This design was run with a modified .lib file in place of the original IHP SG13G2 PDK's. Gate delays, capacitances and power were changed (see the excerpt below), so these are not the results of the original IHP SG13G2. The PDK's .lef, .gds and wire RC files are unchanged.

===== src/rtl/id_digit_matcher.sv =====
// Streaming matcher for the 16-digit team ID: tracks the matched-prefix length
// with exact overlapping search, and pulses/counts on every complete occurrence.
module id_digit_matcher #(
    parameter int unsigned COUNT_W = 8
) (
    input  logic               clk,
    input  logic               rst,
    input  logic               clear,
    input  logic               digit_valid,
    input  logic [3:0]         digit,
    output logic [3:0]         pos,
    output logic [3:0]         expect_digit,
    output logic               match,
    output logic [COUNT_W-1:0] match_count,
    output logic               busy
);

    function automatic logic [3:0] id_at(input logic [3:0] idx);
        logic [3:0] d;
        unique case (idx)
            4'd0:    d = 4'hA;
            4'd1:    d = 4'hA;
            4'd2:    d = 4'hC;
            4'd3:    d = 4'h0;
            4'd4:    d = 4'hF;
            4'd5:    d = 4'hF;
            4'd6:    d = 4'hE;
            4'd7:    d = 4'hE;
            4'd8:    d = 4'hA;
            4'd9:    d = 4'h1;
            4'd10:   d = 4'h5;
            4'd11:   d = 4'hA;
            4'd12:   d = 4'h9;
            4'd13:   d = 4'h0;
            4'd14:   d = 4'h0;
            default: d = 4'hD;
        endcase
        return d;
    endfunction

    logic [3:0]         pos_q, pos_d;
    logic               match_q, match_d;
    logic [COUNT_W-1:0] count_q, count_d;

    always_comb begin
        pos_d   = pos_q;
        match_d = 1'b0;
        count_d = count_q;
        if (digit_valid) begin
            if (digit == id_at(pos_q)) begin
                if (pos_q == 4'd15) begin
                    pos_d   = 4'd0;
                    match_d = 1'b1;
                    if (count_q != {COUNT_W{1'b1}}) begin
                        count_d = count_q + 1'b1;
                    end
                end else begin
                    pos_d = pos_q + 4'd1;
                end
            end else if (digit == 4'hA) begin
                // Received tail is "AA" exactly when the last matched digit was an A.
                if (pos_q != 4'd0 && id_at(pos_q - 4'd1) == 4'hA) begin
                    pos_d = 4'd2;
                end else begin
                    pos_d = 4'd1;
                end
            end else begin
                pos_d = 4'd0;
            end
        end
    end

    always_ff @(posedge clk) begin
        if (rst || clear) begin
            pos_q   <= 4'd0;
            match_q <= 1'b0;
            count_q <= '0;
        end else begin
            pos_q   <= pos_d;
            match_q <= match_d;
            count_q <= count_d;
        end
    end

    assign pos          = pos_q;
    assign expect_digit = id_at(pos_q);
    assign match        = match_q;
    assign match_count  = count_q;
    assign busy         = (pos_q != 4'd0);

endmodule


===== config.mk =====
export PLATFORM = ihp-sg13g2
export DESIGN_NAME = id_digit_matcher
export DESIGN_NICKNAME = d
export VERILOG_FILES = /design/src/rtl/id_digit_matcher.sv
export SDC_FILE = /design/constraint.sdc
export NUM_CORES = 1
export LEC_CHECK = 0
export BUFFER_PORTS_ARGS = -buffer_cell sg13g2_buf_4
export CAP_MARGIN = 20
export CORE_AREA = 18 18 81 84
export CTS_BUF_LIST = sg13g2_buf_4 sg13g2_buf_8
export CTS_CLUSTER_DIAMETER = 200
export CTS_CLUSTER_SIZE = 5
export DETAILED_ROUTE_END_ITERATION = 7
export DIE_AREA = 0 0 99 102
export GPL_TIMING_DRIVEN = 0
export LIB_FILES = /design/modified/sg13g2_stdcell_typ_1p20V_25C.lib
export PLACE_DENSITY = 0.84
export SLEW_MARGIN = 40
export SYNTH_ARGS = -nofsm -noshare
export SYNTH_HDL_FRONTEND = slang
export SYNTH_SLANG_ARGS = --single-unit

===== constraint.sdc =====
create_clock -name clk -period 0.84 [get_ports clk]
set_clock_uncertainty 0.05 [all_clocks]
set_input_delay 0.084 -clock clk [delete_from_list [all_inputs] [get_ports clk]]
set_output_delay 0.084 -clock clk [all_outputs]
set_load 0.01 [all_outputs]

===== ihp-sg13g2_excerpts/config.mk =====
# Some lines of ihp-sg13g2/config.mk
# A value set with ?= is a default, which the design's own settings replace.
export DONT_USE_CELLS += \
sg13g2_lgcp_1 \
sg13g2_sighold \
sg13g2_slgcp_1 \
sg13g2_dfrbp_2
export IO_PLACER_V ?= Metal2
export IO_PLACER_H ?= Metal3
export CORE_MARGIN ?= 17.5
export PLACE_DENSITY ?= 0.65
export MIN_ROUTING_LAYER    ?= Metal2
export MAX_ROUTING_LAYER    ?= Metal5

===== ihp-sg13g2_excerpts/tech.lef =====
# Some lines of ihp-sg13g2/lef/sg13g2_tech.lef
LAYER Metal2
  TYPE ROUTING ;
  DIRECTION VERTICAL ;
  PITCH 0.48 ;
  WIDTH 0.20 ;
END Metal2
LAYER Metal3
  TYPE ROUTING ;
  DIRECTION HORIZONTAL ;
  PITCH 0.42 ;
  WIDTH 0.20 ;
END Metal3
LAYER Metal4
  TYPE ROUTING ;
  DIRECTION VERTICAL ;
  PITCH 0.48 ;
  WIDTH 0.20 ;
END Metal4
LAYER Metal5
  TYPE ROUTING ;
  DIRECTION HORIZONTAL ;
  PITCH 0.42 ;
  WIDTH 0.20 ;
END Metal5
# Some lines of ihp-sg13g2/lef/sg13g2_stdcell.lef
SITE CoreSite
  CLASS CORE ;
  SIZE 0.48 BY 3.78 ;
END CoreSite

===== ihp-sg13g2_excerpts/setRC.tcl =====
# Some lines of ihp-sg13g2/setRC.tcl
# kohm/um and pF/um, for estimates until the routed wires are extracted.
set_layer_rc -layer Metal2 -resistance 2.53519E-03 -capacitance 1.69121E-04
set_layer_rc -layer Metal3 -resistance 1.54329E-03 -capacitance 1.82832E-04
set_layer_rc -layer Metal4 -resistance 6.31424E-04 -capacitance 1.66454E-04
set_layer_rc -layer Metal5 -resistance 6.84051E-04 -capacitance 8.57431E-05
set_wire_rc -signal -resistance 2.07259E-03 -capacitance 1.73072E-04
set_wire_rc -clock -resistance 2.48603E-03 -capacitance 1.44812E-04

===== ihp-sg13g2_excerpts/modified/cells.lib =====
/* modified .lib: these are not the original PDK's values */
/* Excerpt of the modified library that the flow read. It holds, for a selection of cell families,
   the type with the most instances after synthesis (run 1). It also covers part of the worst setup
   path after synthesis (run 1). Some of that path's arcs have their delay table, with only the
   index points near the path's slews and loads. Where several tables fit an arc's edges, the
   slowest sets its delay; tables that set no delay on this path are left out. Further tables are
   examples, with their first few index points only. Everything else is left out. */
/* /design/modified/sg13g2_stdcell_typ_1p20V_25C.lib (modified) */
library (sg13g2_stdcell_typ_1p20V_25C) {
  delay_model : table_lookup;
  capacitive_load_unit (1,pf);
  leakage_power_unit : "1pW";
  time_unit : "1ns";
  voltage_unit : "1V";
  input_threshold_pct_fall : 50;
  input_threshold_pct_rise : 50;
  nom_voltage : 1.2;
  output_threshold_pct_fall : 50;
  output_threshold_pct_rise : 50;
  slew_lower_threshold_pct_fall : 20;
  slew_lower_threshold_pct_rise : 20;
  slew_upper_threshold_pct_fall : 80;
  slew_upper_threshold_pct_rise : 80;
  power_lut_template (POWER_7x7ds1) {
    variable_1 : input_transition_time;
    variable_2 : total_output_net_capacitance;
  }
  lu_table_template (TIMING_DELAY_7x7ds1) {
    variable_1 : input_net_transition;
    variable_2 : total_output_net_capacitance;
  }
  power_lut_template (passive_POWER_7x1ds1) {
    variable_1 : input_transition_time;
  }
  cell (sg13g2_a22oi_1) {
    area : 10.8486;
    cell_leakage_power : 116.647;
    pin (Y) {
      direction : "output";
      function : "!((A1*A2)+(B1*B2))";
      max_capacitance : 0.3;
      timing () {
        related_pin : "B2";
        timing_sense : negative_unate;
        timing_type : combinational;
        when : "(A1 * !A2)";
        cell_rise (TIMING_DELAY_7x7ds1) {
          index_1 ("0.0186, 0.0966, 0.174");
          index_2 ("0.001, 0.0234, 0.039");
          values ( \
            "0.027371, 0.101524, 0.151949", \
            "0.0429622, 0.121326, 0.171947", \
            "0.0528641, 0.140207, 0.191336" \
          );
        }
      }
    }
    pin (A1) {
      direction : "input";
      capacitance : 0.00245185;
    }
    pin (A2) {
      direction : "input";
      capacitance : 0.0024456;
    }
    pin (B1) {
      direction : "input";
      capacitance : 0.00239992;
    }
    pin (B2) {
      direction : "input";
      capacitance : 0.00238216;
    }
  }
  cell (sg13g2_and2_1) {
    area : 9.072;
    cell_leakage_power : 137.61;
    pin (X) {
      direction : "output";
      function : "(A*B)";
      max_capacitance : 0.3;
      timing () {
        related_pin : "B";
        timing_sense : positive_unate;
        timing_type : combinational;
        cell_rise (TIMING_DELAY_7x7ds1) {
          index_1 ("0.0186, 0.0966, 0.174");
          index_2 ("0.001, 0.0234");
          values ( \
            "0.0411014, 0.0810301", \
            "0.0590336, 0.0994201", \
            "0.0712588, 0.11234" \
          );
        }
      }
    }
    pin (A) {
      direction : "input";
      capacitance : 0.00226288;
    }
    pin (B) {
      direction : "input";
      capacitance : 0.00225715;
    }
  }
  cell (sg13g2_buf_8) {
    area : 23.5872;
    cell_leakage_power : 1052.89;
    pin (X) {
      direction : "output";
      function : "A";
      max_capacitance : 2.4;
      timing () {
        related_pin : "A";
        timing_sense : positive_unate;
        timing_type : combinational;
        cell_rise (TIMING_DELAY_7x7ds1) {
          index_1 ("0.0186, 0.0966, 0.174");
          index_2 ("0.001, 0.1872");
          values ( \
            "0.0519595, 0.119701", \
            "0.087121, 0.155956", \
            "0.109997, 0.180658" \
          );
        }
      }
      internal_power () {
        related_pin : "A";
        rise_power (POWER_7x7ds1) {
          index_1 ("0.0186, 0.0966, 0.174");
          index_2 ("0.001, 0.1872, 0.312");
          values ( \
            "0.0372751, 0.0415382, 0.0417538", \
            "0.0365408, 0.0394907, 0.0405107", \
            "0.0369996, 0.0388733, 0.0391062" \
          );
        }
      }
    }
    pin (A) {
      direction : "input";
      capacitance : 0.00668131;
    }
  }
  cell (sg13g2_dfrbpq_1) {
    area : 48.9888;
    cell_leakage_power : 673.881;
    pin (Q) {
      direction : "output";
      function : "IQ";
      max_capacitance : 0.3;
      timing () {
        related_pin : "CLK";
        timing_sense : non_unate;
        timing_type : rising_edge;
        cell_rise (TIMING_DELAY_7x7ds1) {
          index_1 ("0.0186, 0.0966");
          index_2 ("0.001, 0.0234, 0.039");
          values ( \
            "0.090661, 0.128502, 0.153626", \
            "0.112452, 0.150627, 0.175818" \
          );
        }
      }
    }
    pin (CLK) {
      direction : "input";
      capacitance : 0.00304665;
      internal_power () {
        rise_power (passive_POWER_7x1ds1) {
          index_1 ("0.0186, 0.0966, 0.174");
          values ( \
            "0.0150236, 0.0144983, 0.0145342" \
          );
        }
      }
    }
    pin (D) {
      direction : "input";
      capacitance : 0.00156158;
    }
    pin (RESET_B) {
      direction : "input";
      capacitance : 0.00559533;
    }
    ff (IQ,IQN) {
      clear : "RESET_B'";
      clocked_on : "CLK";
      next_state : "D";
    }
  }
  cell (sg13g2_inv_1) {
    area : 5.4432;
    cell_leakage_power : 52.2927;
    pin (Y) {
      direction : "output";
      function : "!(A)";
      max_capacitance : 0.3;
      timing () {
        related_pin : "A";
        timing_sense : negative_unate;
        timing_type : combinational;
        cell_fall (TIMING_DELAY_7x7ds1) {
          index_1 ("0.0186, 0.0966");
          index_2 ("0.001, 0.0234, 0.039");
          values ( \
            "0.0143163, 0.0519467, 0.0767578", \
            "0.0285726, 0.084852, 0.111947" \
          );
        }
      }
    }
    pin (A) {
      direction : "input";
      capacitance : 0.0029248;
    }
  }
  cell (sg13g2_mux2_1) {
    area : 18.144;
    cell_leakage_power : 300.534;
    pin (X) {
      direction : "output";
      function : "(!S*A0)+(S*A1)";
      max_capacitance : 0.3;
      timing () {
        related_pin : "S";
        timing_sense : negative_unate;
        timing_type : combinational;
        when : "(A0 * !A1)";
        cell_fall (TIMING_DELAY_7x7ds1) {
          index_1 ("0.0186, 0.0966");
          index_2 ("0.001, 0.0234, 0.039");
          values ( \
            "0.12336, 0.182169, 0.214322", \
            "0.153073, 0.211817, 0.244079" \
          );
        }
      }
    }
    pin (A0) {
      direction : "input";
      capacitance : 0.00250249;
    }
    pin (A1) {
      direction : "input";
      capacitance : 0.00259615;
    }
    pin (S) {
      direction : "input";
      capacitance : 0.00454528;
    }
  }
  cell (sg13g2_nand2_1) {
    area : 7.2576;
    cell_leakage_power : 68.2463;
    pin (Y) {
      direction : "output";
      function : "!(A*B)";
      max_capacitance : 0.3;
    }
    pin (A) {
      direction : "input";
      capacitance : 0.00317452;
    }
    pin (B) {
      direction : "input";
      capacitance : 0.00327593;
    }
  }
  cell (sg13g2_nand4_1) {
    area : 10.8864;
    pin (Y) {
      direction : "output";
      function : "!(A*B*C*D)";
      max_capacitance : 0.3;
      timing () {
        related_pin : "A";
        timing_sense : negative_unate;
        timing_type : combinational;
        cell_rise (TIMING_DELAY_7x7ds1) {
          index_1 ("0.0186, 0.0966");
          index_2 ("0.001, 0.0234");
          values ( \
            "0.0193506, 0.0644342", \
            "0.037293, 0.0951386" \
          );
        }
      }
    }
    pin (A) {
      direction : "input";
      capacitance : 0.00315813;
    }
    pin (B) {
      direction : "input";
      capacitance : 0.00331137;
    }
    pin (C) {
      direction : "input";
      capacitance : 0.00333198;
    }
    pin (D) {
      direction : "input";
      capacitance : 0.00329927;
    }
  }
  cell (sg13g2_nor2_1) {
    area : 7.2576;
    cell_leakage_power : 72.9727;
    pin (Y) {
      direction : "output";
      function : "!(A+B)";
      max_capacitance : 0.3;
      timing () {
        related_pin : "A";
        timing_sense : negative_unate;
        timing_type : combinational;
        cell_rise (TIMING_DELAY_7x7ds1) {
          index_1 ("0.0186, 0.0966, 0.174");
          index_2 ("0.001, 0.0234");
          values ( \
            "0.0281051, 0.115854", \
            "0.0439591, 0.136707", \
            "0.0525736, 0.154901" \
          );
        }
      }
    }
    pin (A) {
      direction : "input";
      capacitance : 0.00273661;
    }
    pin (B) {
      direction : "input";
      capacitance : 0.00262715;
    }
  }
  cell (sg13g2_o21ai_1) {
    area : 9.072;
    cell_leakage_power : 89.9144;
    pin (Y) {
      direction : "output";
      function : "!((A1+A2)*B1)";
      max_capacitance : 0.3;
      timing () {
        related_pin : "A1";
        timing_sense : negative_unate;
        timing_type : combinational;
        cell_rise (TIMING_DELAY_7x7ds1) {
          index_1 ("0.0186, 0.0966");
          index_2 ("0.001, 0.0234");
          values ( \
            "0.0501311, 0.16772", \
            "0.0715112, 0.192024" \
          );
        }
      }
    }
    pin (A1) {
      direction : "input";
      capacitance : 0.00293325;
    }
    pin (A2) {
      direction : "input";
      capacitance : 0.00290632;
    }
    pin (B1) {
      direction : "input";
      capacitance : 0.00279238;
    }
  }
  cell (sg13g2_or2_2) {
    area : 10.8864;
    cell_leakage_power : 146.264;
    pin (X) {
      direction : "output";
      function : "(A+B)";
      max_capacitance : 0.6;
    }
    pin (A) {
      direction : "input";
      capacitance : 0.00267714;
    }
    pin (B) {
      direction : "input";
      capacitance : 0.00248916;
    }
  }
  cell (sg13g2_or4_2) {
    area : 16.3296;
    pin (X) {
      direction : "output";
      function : "(A+B+C+D)";
      max_capacitance : 0.6;
      timing () {
        related_pin : "B";
        timing_sense : positive_unate;
        timing_type : combinational;
        cell_fall (TIMING_DELAY_7x7ds1) {
          index_1 ("0.0186, 0.0966");
          index_2 ("0.001, 0.0468");
          values ( \
            "0.133767, 0.195969", \
            "0.149422, 0.211584" \
          );
        }
      }
    }
    pin (A) {
      direction : "input";
      capacitance : 0.00279903;
    }
    pin (B) {
      direction : "input";
      capacitance : 0.00271969;
    }
    pin (C) {
      direction : "input";
      capacitance : 0.00268522;
    }
    pin (D) {
      direction : "input";
      capacitance : 0.00259209;
    }
  }
  cell (sg13g2_tiehi) {
    area : 7.2576;
    cell_leakage_power : 41.8076;
    pin (L_HI) {
      direction : "output";
      function : "1";
    }
  }
  cell (sg13g2_xor2_1) {
    area : 14.5152;
    cell_leakage_power : 166.335;
    pin (X) {
      direction : "output";
      function : "(A^B)";
      max_capacitance : 0.3;
      timing () {
        related_pin : "A";
        timing_sense : non_unate;
        timing_type : combinational;
        cell_rise (TIMING_DELAY_7x7ds1) {
          index_1 ("0.0186, 0.0966, 0.174");
          index_2 ("0.001, 0.0234");
          values ( \
            "0.0428701, 0.139187", \
            "0.0637579, 0.16335", \
            "0.0765405, 0.18369" \
          );
        }
      }
      internal_power () {
        related_pin : "B";
        rise_power (POWER_7x7ds1) {
          index_1 ("0.0186, 0.0966, 0.174");
          index_2 ("0.001, 0.0234, 0.039");
          values ( \
            "0.0131361, 0.0123621, 0.011962", \
            "0.0118479, 0.0117453, 0.0114867", \
            "0.0115602, 0.0115993, 0.0114096" \
          );
        }
      }
    }
    pin (A) {
      direction : "input";
      capacitance : 0.00453876;
    }
    pin (B) {
      direction : "input";
      capacitance : 0.00405713;
    }
  }
}

# results with the modified .lib
# Cells and area after synthesis (run 1), for the excerpt's cell types
# synth_cell_usage
lib_cell,count,total_area_um2
dfrbpq_1,17,832.8
nor2_1,12,87.1
nand2_1,10,72.6
and2_1,8,72.6
xor2_1,7,101.6
inv_1,7,38.1
a22oi_1,6,65.1
o21ai_1,5,45.4
buf_8,4,94.3
nand4_1,4,43.5
mux2_1,2,36.3
or2_2,2,21.8
or4_2,1,16.3
tiehi,1,7.3
types not in the excerpt (19),43,517.1
total,129,2051.9

# Slew, load and delay along the worst setup path after synthesis (run 1)
# No wires, ideal clock.
# synth_launch
kind,flip-flop to flip-flop
launch_clock_arrival_ns,0.0000
# synth_arcs
lib_cell,pins,edge_in_out,input_slew_ns,fanout,load_pF,arc_delay_ns,t_out_ns
dfrbpq_1,CLK->Q,rise->rise,0.0000,2,0.0168,0.1121,0.1121
buf_8,A->X,rise->rise,0.0451,8,0.0226,0.0718,0.1839
and2_1,B->X,rise->rise,0.0242,2,0.0080,0.0549,0.2388
mux2_1,S->X,rise->fall,0.0267,1,0.0023,0.1299,0.3687
a22oi_1,B2->Y,fall->rise,0.0300,1,0.0068,0.0490,0.4177
buf_8,A->X,rise->rise,0.0548,7,0.0202,0.0753,0.4930
inv_1,A->Y,rise->fall,0.0235,2,0.0055,0.0231,0.5161
or4_2,B->X,fall->fall,0.0176,1,0.0031,0.1364,0.6526
nand4_1,A->Y,fall->rise,0.0308,1,0.0016,0.0233,0.6759
# synth_path_end
arrival_ns,0.6759
required_ns,0.7220
slack_ns,0.0461

# results with the modified .lib
==> results of run 1 <==
-- final cells by class --
cell class              instances  area, sq um
multi-input cells              96         1050
flip-flops and latches         17          842
repair buffers                 48          573
clock buffers                   8          116
inverters                       7         39.9
plain buffers                   5          111
tie cells                      17          123
fillers                       186         1160
-- final timing paths --
path                                               endpoint  slack (ps)  depth (start not counted)
worst min register to register  match_count[6]$_SDFFE_PP0P_         150                          2
worst max register to register      expect_digit[0]$_DFF_P_         -70                          9
worst min-delay path            match_count[7]$_SDFFE_PP0P_          30                          3
worst max-delay path                expect_digit[0]$_DFF_P_         -70                          9
-- state kept, by name, summed over array words and instances, names as in the netlist --
signal / flops
pos: 4
match: 1
match_count: 8
expect_digit: 4
-- cells by family after synthesis --
| group | count (synthesis) |
|---|---|
| xor+xnor | 11 |
| mux | 2 |
| flops | 17 |
| other cells | 1 |
| compound gates | 19 |
| buf+inv | 15 |
| simple gates | 64 |
-- timing repair --
item / CTS / global route
pin swaps: 9 / 9
setup endpoints to repair: 13 / 9
setup buffers: 11 / 11
gates cloned: 0 / 0
gates resized for setup: 12 / 11
-- cells in the final DEF (no fill, tap or decap), types with 3 or more instances in the layout --
master,synthesis,final
tiehi,1,17
buf_4,1,33
xor2_1,7,7
and2_1,8,7
nand3_1,6,6
nand2_1,10,10
o21ai_1,5,5
nand4_1,4,4
buf_2,2,5
dfrbpq_2,0,5
buf_1,0,19
nor2b_1,4,3
nand2b_1,3,3
xnor2_1,4,4
nor3_2,0,3
a22oi_1,6,6
a21o_1,3,3
dfrbpq_1,17,12
nor2_1,12,12
inv_1,7,6
-- report_power, final --
part	switching [W]	internal, W	total, W
clock	0.000202	0.000350	0.000552
combinational	0.0000397	0.0000375	0.0000772
sequential	0.000000646	0.00147	0.00147
-- per-stage QoR --
stage	setup slack (ps)	power [W]	setup TNS, ps
2_1_floorplan	46.1	0.00153	0
3_3_place_gp	-40.8	0.00156	-146
3_5_place_dp	-174	0.00156	-1510
4_1_cts	-18.3	0.00212	-52.8
5_1_grt	-115	0.00216	-733
6_report	-71.9	0.00210	-319
-- worst max-delay path: cells and delay by family, from the launching register on --
| kind | cells | cell delay, ps |
|---|---|---|
| DFF | 1 | 110 |
| AOI/OAI and AO/OA | 1 | 80 |
| and+or+nand+nor | 4 | 310 |
| buffers and inverters | 3 | 210 |
| xor gates and xnor gates | 1 | 80 |
-- routing by layer --
| layer | global-route usage | wire length [microns] | vias up |
|---|---|---|---|
| Metal5 | 0 | 2 | - |
| Metal4 | 0.0118 | 554 | 2 |
| Metal1 | - | - | 576 |
| Metal3 | 0.0743 | 1420 | 61 |
| Metal2 | 0.189 | 2590 | 477 |
==> results.cfg, run 1 <==
[layout]
antenna_cells = 0
drive_above_1_share = 0.313
fin_util = 0.711
layoutNonFillerInstCount = 198
fin_nets = 205
fin_area_sq_um = 2850
area_delta_synth_final_pct = 38.9

[clock_network]
cts_tree = built
cts_made_buffers = 5
clock_sinks = 17
clock_latency_ps = 170
cts-root-buf = buf_4
htree_num_levels = 2
clockBufferDepth = 2
cts.clk_slew.worst_paths_ps = 40
holdBufCountCts = 0

[synthesis]
synth.area.top_cells = dfrbpq_1 (41%), xor2_1 (5.0%), buf_8 (4.6%), nor2_1 (4.2%), and2_1 (3.5%)
yosys.area.top_type = dfrbpq_1
synth_warnings = 1
synth_common_cells = dfrbpq_1 (17), nor2_1 (12), nand2_1 (10), and2_1 (8)
synth_comb_area_leader = simple AND/OR/NAND/NOR gates
muxShareOfSynthArea = 0.0177
synthSimpleGateAreaFrac = 0.290
ys_ff_latch = 17
synth_top_flop_cell = dfrbpq_1
netlist_instances = 129
synth-xor-area-share = 0.0778
ys_types = 33
ys_seq_area_frac = 0.406
syn_area_sq_um = 2050
yosysMostFrequentCell = dfrbpq_1
avgSynthCellArea_sq_um = 15.9
netlist.area_leader.share = 0.406
synth_compound_area_frac = 0.102

[detailed_routing]
antenna_left = 0
vias_per_cell = 5.64
wire_per_inst_microns = 23.1
drt_pass1_iterations = 4
wl_mm = 4.57
remaining_drc_errors = 0
vias = 1116
drt_iter0_markers = 136

[floorplan]
coreArea_sq_um = 4010
row_count = 17
start_util = 0.512
taps = 0
die_w_microns = 99
io_pins = 26
die_h_microns = 102
dieArea_sq_um = 10100

[timing]
whs_ps = 32.5
hold_viol_final = 0
period_needed_ps = 912
period_share = 1.09
drv_fanout = 0
slew_viol_final = 0
max_freq_mhz = 1100
rsz0062_at_grt = yes
fin_ws_ps = -71.9
maxSlewHeadroom = 0.919
final-setup-viol-count = 9
worstMarginPinSlew_ps = 202

[placement]
post-dp-hpwl_mm = 3.14
placed_area_sq_um = 2550
dp.cells = 173
port_buffers = 25
place_congestion = 0.452

[critical_path]
cp_data_required_time_ps = 890
worstSetupPathType = flop to flop
startpoint = expect_digit[0]$_DFF_P_
arrival_ps = 960
crit_fanout = 8
path_cells = xor2_1, or4_1, buf_1, and2_1, a21o_2, buf_16, buf_16, nand4_1, nand4_1
crit_path_end_kind = flop
cp-start-kind = flop
max_stage_delay_ps = 160
worstReg2RegStart = expect_digit[0]$_DFF_P_
crit_slowest_cell = or4_1

[global_routing]
grt_pass1_vias = 1022
overflow = 0
grt.total_usage = 0.0653
grt_max_degree = 9
grt_pass1_wl_mm = 6.75
antenna_found_initial = 0

[run_status]
violations = negative setup slack
outcome = finished with violations

[power]
ir_drop_mv = 5.89
cellPowerDensity_nw_per_um2 = 737
p_leak_nw = 91.3

[job]
cap_violations = 0

[min_path]
hp-start = clear
holdCritPathClass = primary input to flop
Note: power is estimated with default switching activity, not from simulation.
==> run 2: changes to the inputs <==
--- a/config.mk
+++ b/config.mk
@@ -18,3 +18,3 @@
 export PLACE_DENSITY = 0.84
-export SLEW_MARGIN = 40
+export SLEW_MARGIN = 10
 export SYNTH_ARGS = -nofsm -noshare
==> constraint.sdc (replaced) <==
create_clock -name clk -period 0.84 [get_ports clk]
set_clock_uncertainty 0.05 [all_clocks]
set_input_delay 0.042 -clock clk [delete_from_list [all_inputs] [get_ports clk]]
set_output_delay 0.042 -clock clk [all_outputs]
set_load 0.01 [all_outputs]
# results with the modified .lib
==> results.cfg, run 2 (same netlist as run 1, synthesis figures left out) <==
[timing]
finalSetupTns_ps = -321
period_share = 1.08
fin_ws_ps = -71.1
final-setup-viol-count = 8
worstMarginPinSlew_ps = 211
slew_viol_final = 0
period_needed_ps = 911
drv_fanout = 0
hold_viol_final = 0
maxSlewHeadroom = 0.916
max_freq_mhz = 1100
rsz0062_at_grt = yes

[floorplan]
die_w_microns = 99
start_util = 0.512
coreArea_sq_um = 4010
die_h_microns = 102
row_count = 17
io_pins = 26
dieArea_sq_um = 10100
taps = 0

[critical_path]
cp_data_required_time_ps = 890
cp-start-kind = flop
crit_path_end_kind = flop
worstSetupPathType = flop to flop
crit_fanout = 8
worstReg2RegStart = expect_digit[0]$_DFF_P_
startpoint = expect_digit[0]$_DFF_P_
arrival_ps = 960

[detailed_routing]
wire_per_inst_microns = 23.2
vias = 1122
remaining_drc_errors = 0
vias_per_cell = 5.64
wl_metal3_mm = 1.42
antenna_left = 0
dr_wl_metal4_microns = 423
drt_iter0_markers = 136
wl_metal2_mm = 2.77
drt_pass1_iterations = 5
wl_mm = 4.62

[run_status]
outcome = finished with violations
violations = negative setup slack

[placement]
place_congestion = 0.452
port_buffers = 25
dp.cells = 173
post-dp-hpwl_mm = 3.14
placed_area_sq_um = 2550

[layout]
layoutNonFillerInstCount = 199
regArea_sq_um = 842
antenna_cells = 0
largest_register_ffs = 8
multiInputGateArea_sq_um = 1050
fin_nets = 206
drive_above_1_share = 0.312
nFillCells = 186
area_delta_synth_final_pct = 39.7
final_common_cell = buf_4
final_cell_mix = buf_4 (33), buf_1 (19), tiehi (17), nor2_1 (12), dfrbpq_1 (12)
fin_util = 0.715
fin_area_sq_um = 2870

[clock_network]
cts-root-buf = buf_4
cts_made_buffers = 5
clock_sinks = 17
htree_num_levels = 2
clockBufferDepth = 2
cts_tree = built
clock_latency_ps = 170
cts.clk_slew.worst_paths_ps = 40

[power]
p_total_w = 0.00211
seq_power_share = 0.699
internal-power_w = 0.00186
swShare = 0.116
p_leak_nw = 91.0
switchingPower_w = 0.000245
pwr-share-clk = 0.263
ir_drop_mv = 5.87
p_comb_frac = 0.038
cellPowerDensity_nw_per_um2 = 735

[min_path]
holdCritPathClass = primary input to flop
hp-start = clear

[job]
cap_violations = 0

[global_routing]
grt_pass1_wl_mm = 6.75
grt_max_degree = 9
grt.total_usage = 0.0653
grt_pass1_vias = 1022
antenna_found_initial = 0
overflow = 0
run 2: metal layers:
metal,vias up,track usage,share of wire
Metal1,577,-,-
Metal2,499,0.189,0.60
Metal3,46,0.0743,0.31
Metal4,0,0.0118,0.092
Metal5,-,0,0
run 2: what timing repair did:
item | in CTS | in global routing
hold buffers | 1 | 0
resized for setup | 12 | 11
endpoints found under the hold margin | 1 | 0
pin swaps | 9 | 9
endpoints found under the setup margin | 13 | 9
setup buffers | 11 | 11
run 2: final timing paths:
path | to | slack (ps) | cells past startpoint
worst max-delay path | expect_digit[0]$_DFF_P_ | -70 | 9
worst min-delay path | expect_digit[3]$_DFF_P_ | 30 | 4
worst max register to register | expect_digit[0]$_DFF_P_ | -70 | 9
worst min register to register | match_count[6]$_SDFFE_PP0P_ | 150 | 2
run 2: final cells by class:
type                       instances  share of cell area
buffer                             5              0.0386
timing repair buffer              49               0.206
inverter                           7              0.0139
tie                               17              0.0430
multi-input combinational         96               0.365
clock buffer                       8              0.0405
sequential                        17               0.294
run 2: critical path: stages, from the launching register on:
cell,delay (ps)
dfrbpq_2,110
xor2_1,80
or4_1,170
buf_1,80
and2_1,40
a21o_2,80
buf_16,70
buf_16,60
nand4_1,30
nand4_1,80
run 2: power groups by stage:
stage	logic [W]	clock network [W]	registers, W
3_5_place_dp	0.0000733	0	0.00149
5_1_grt	0.0000872	0.000607	0.00147
3_3_place_gp	0.0000701	0	0.00149
4_1_cts	0.0000782	0.000569	0.00147
2_1_floorplan	0.0000421	0	0.00149
6_report	0.0000805	0.000554	0.00147
run 2: per-stage QoR:
stage               worst slack (ps)  hold WS [ps]
global placement                1.22           117
CTS                            -18.3          16.2
finish                         -71.1          29.9
detailed placement              -174           136
floorplan                       46.1          75.8
global route                    -115          22.6
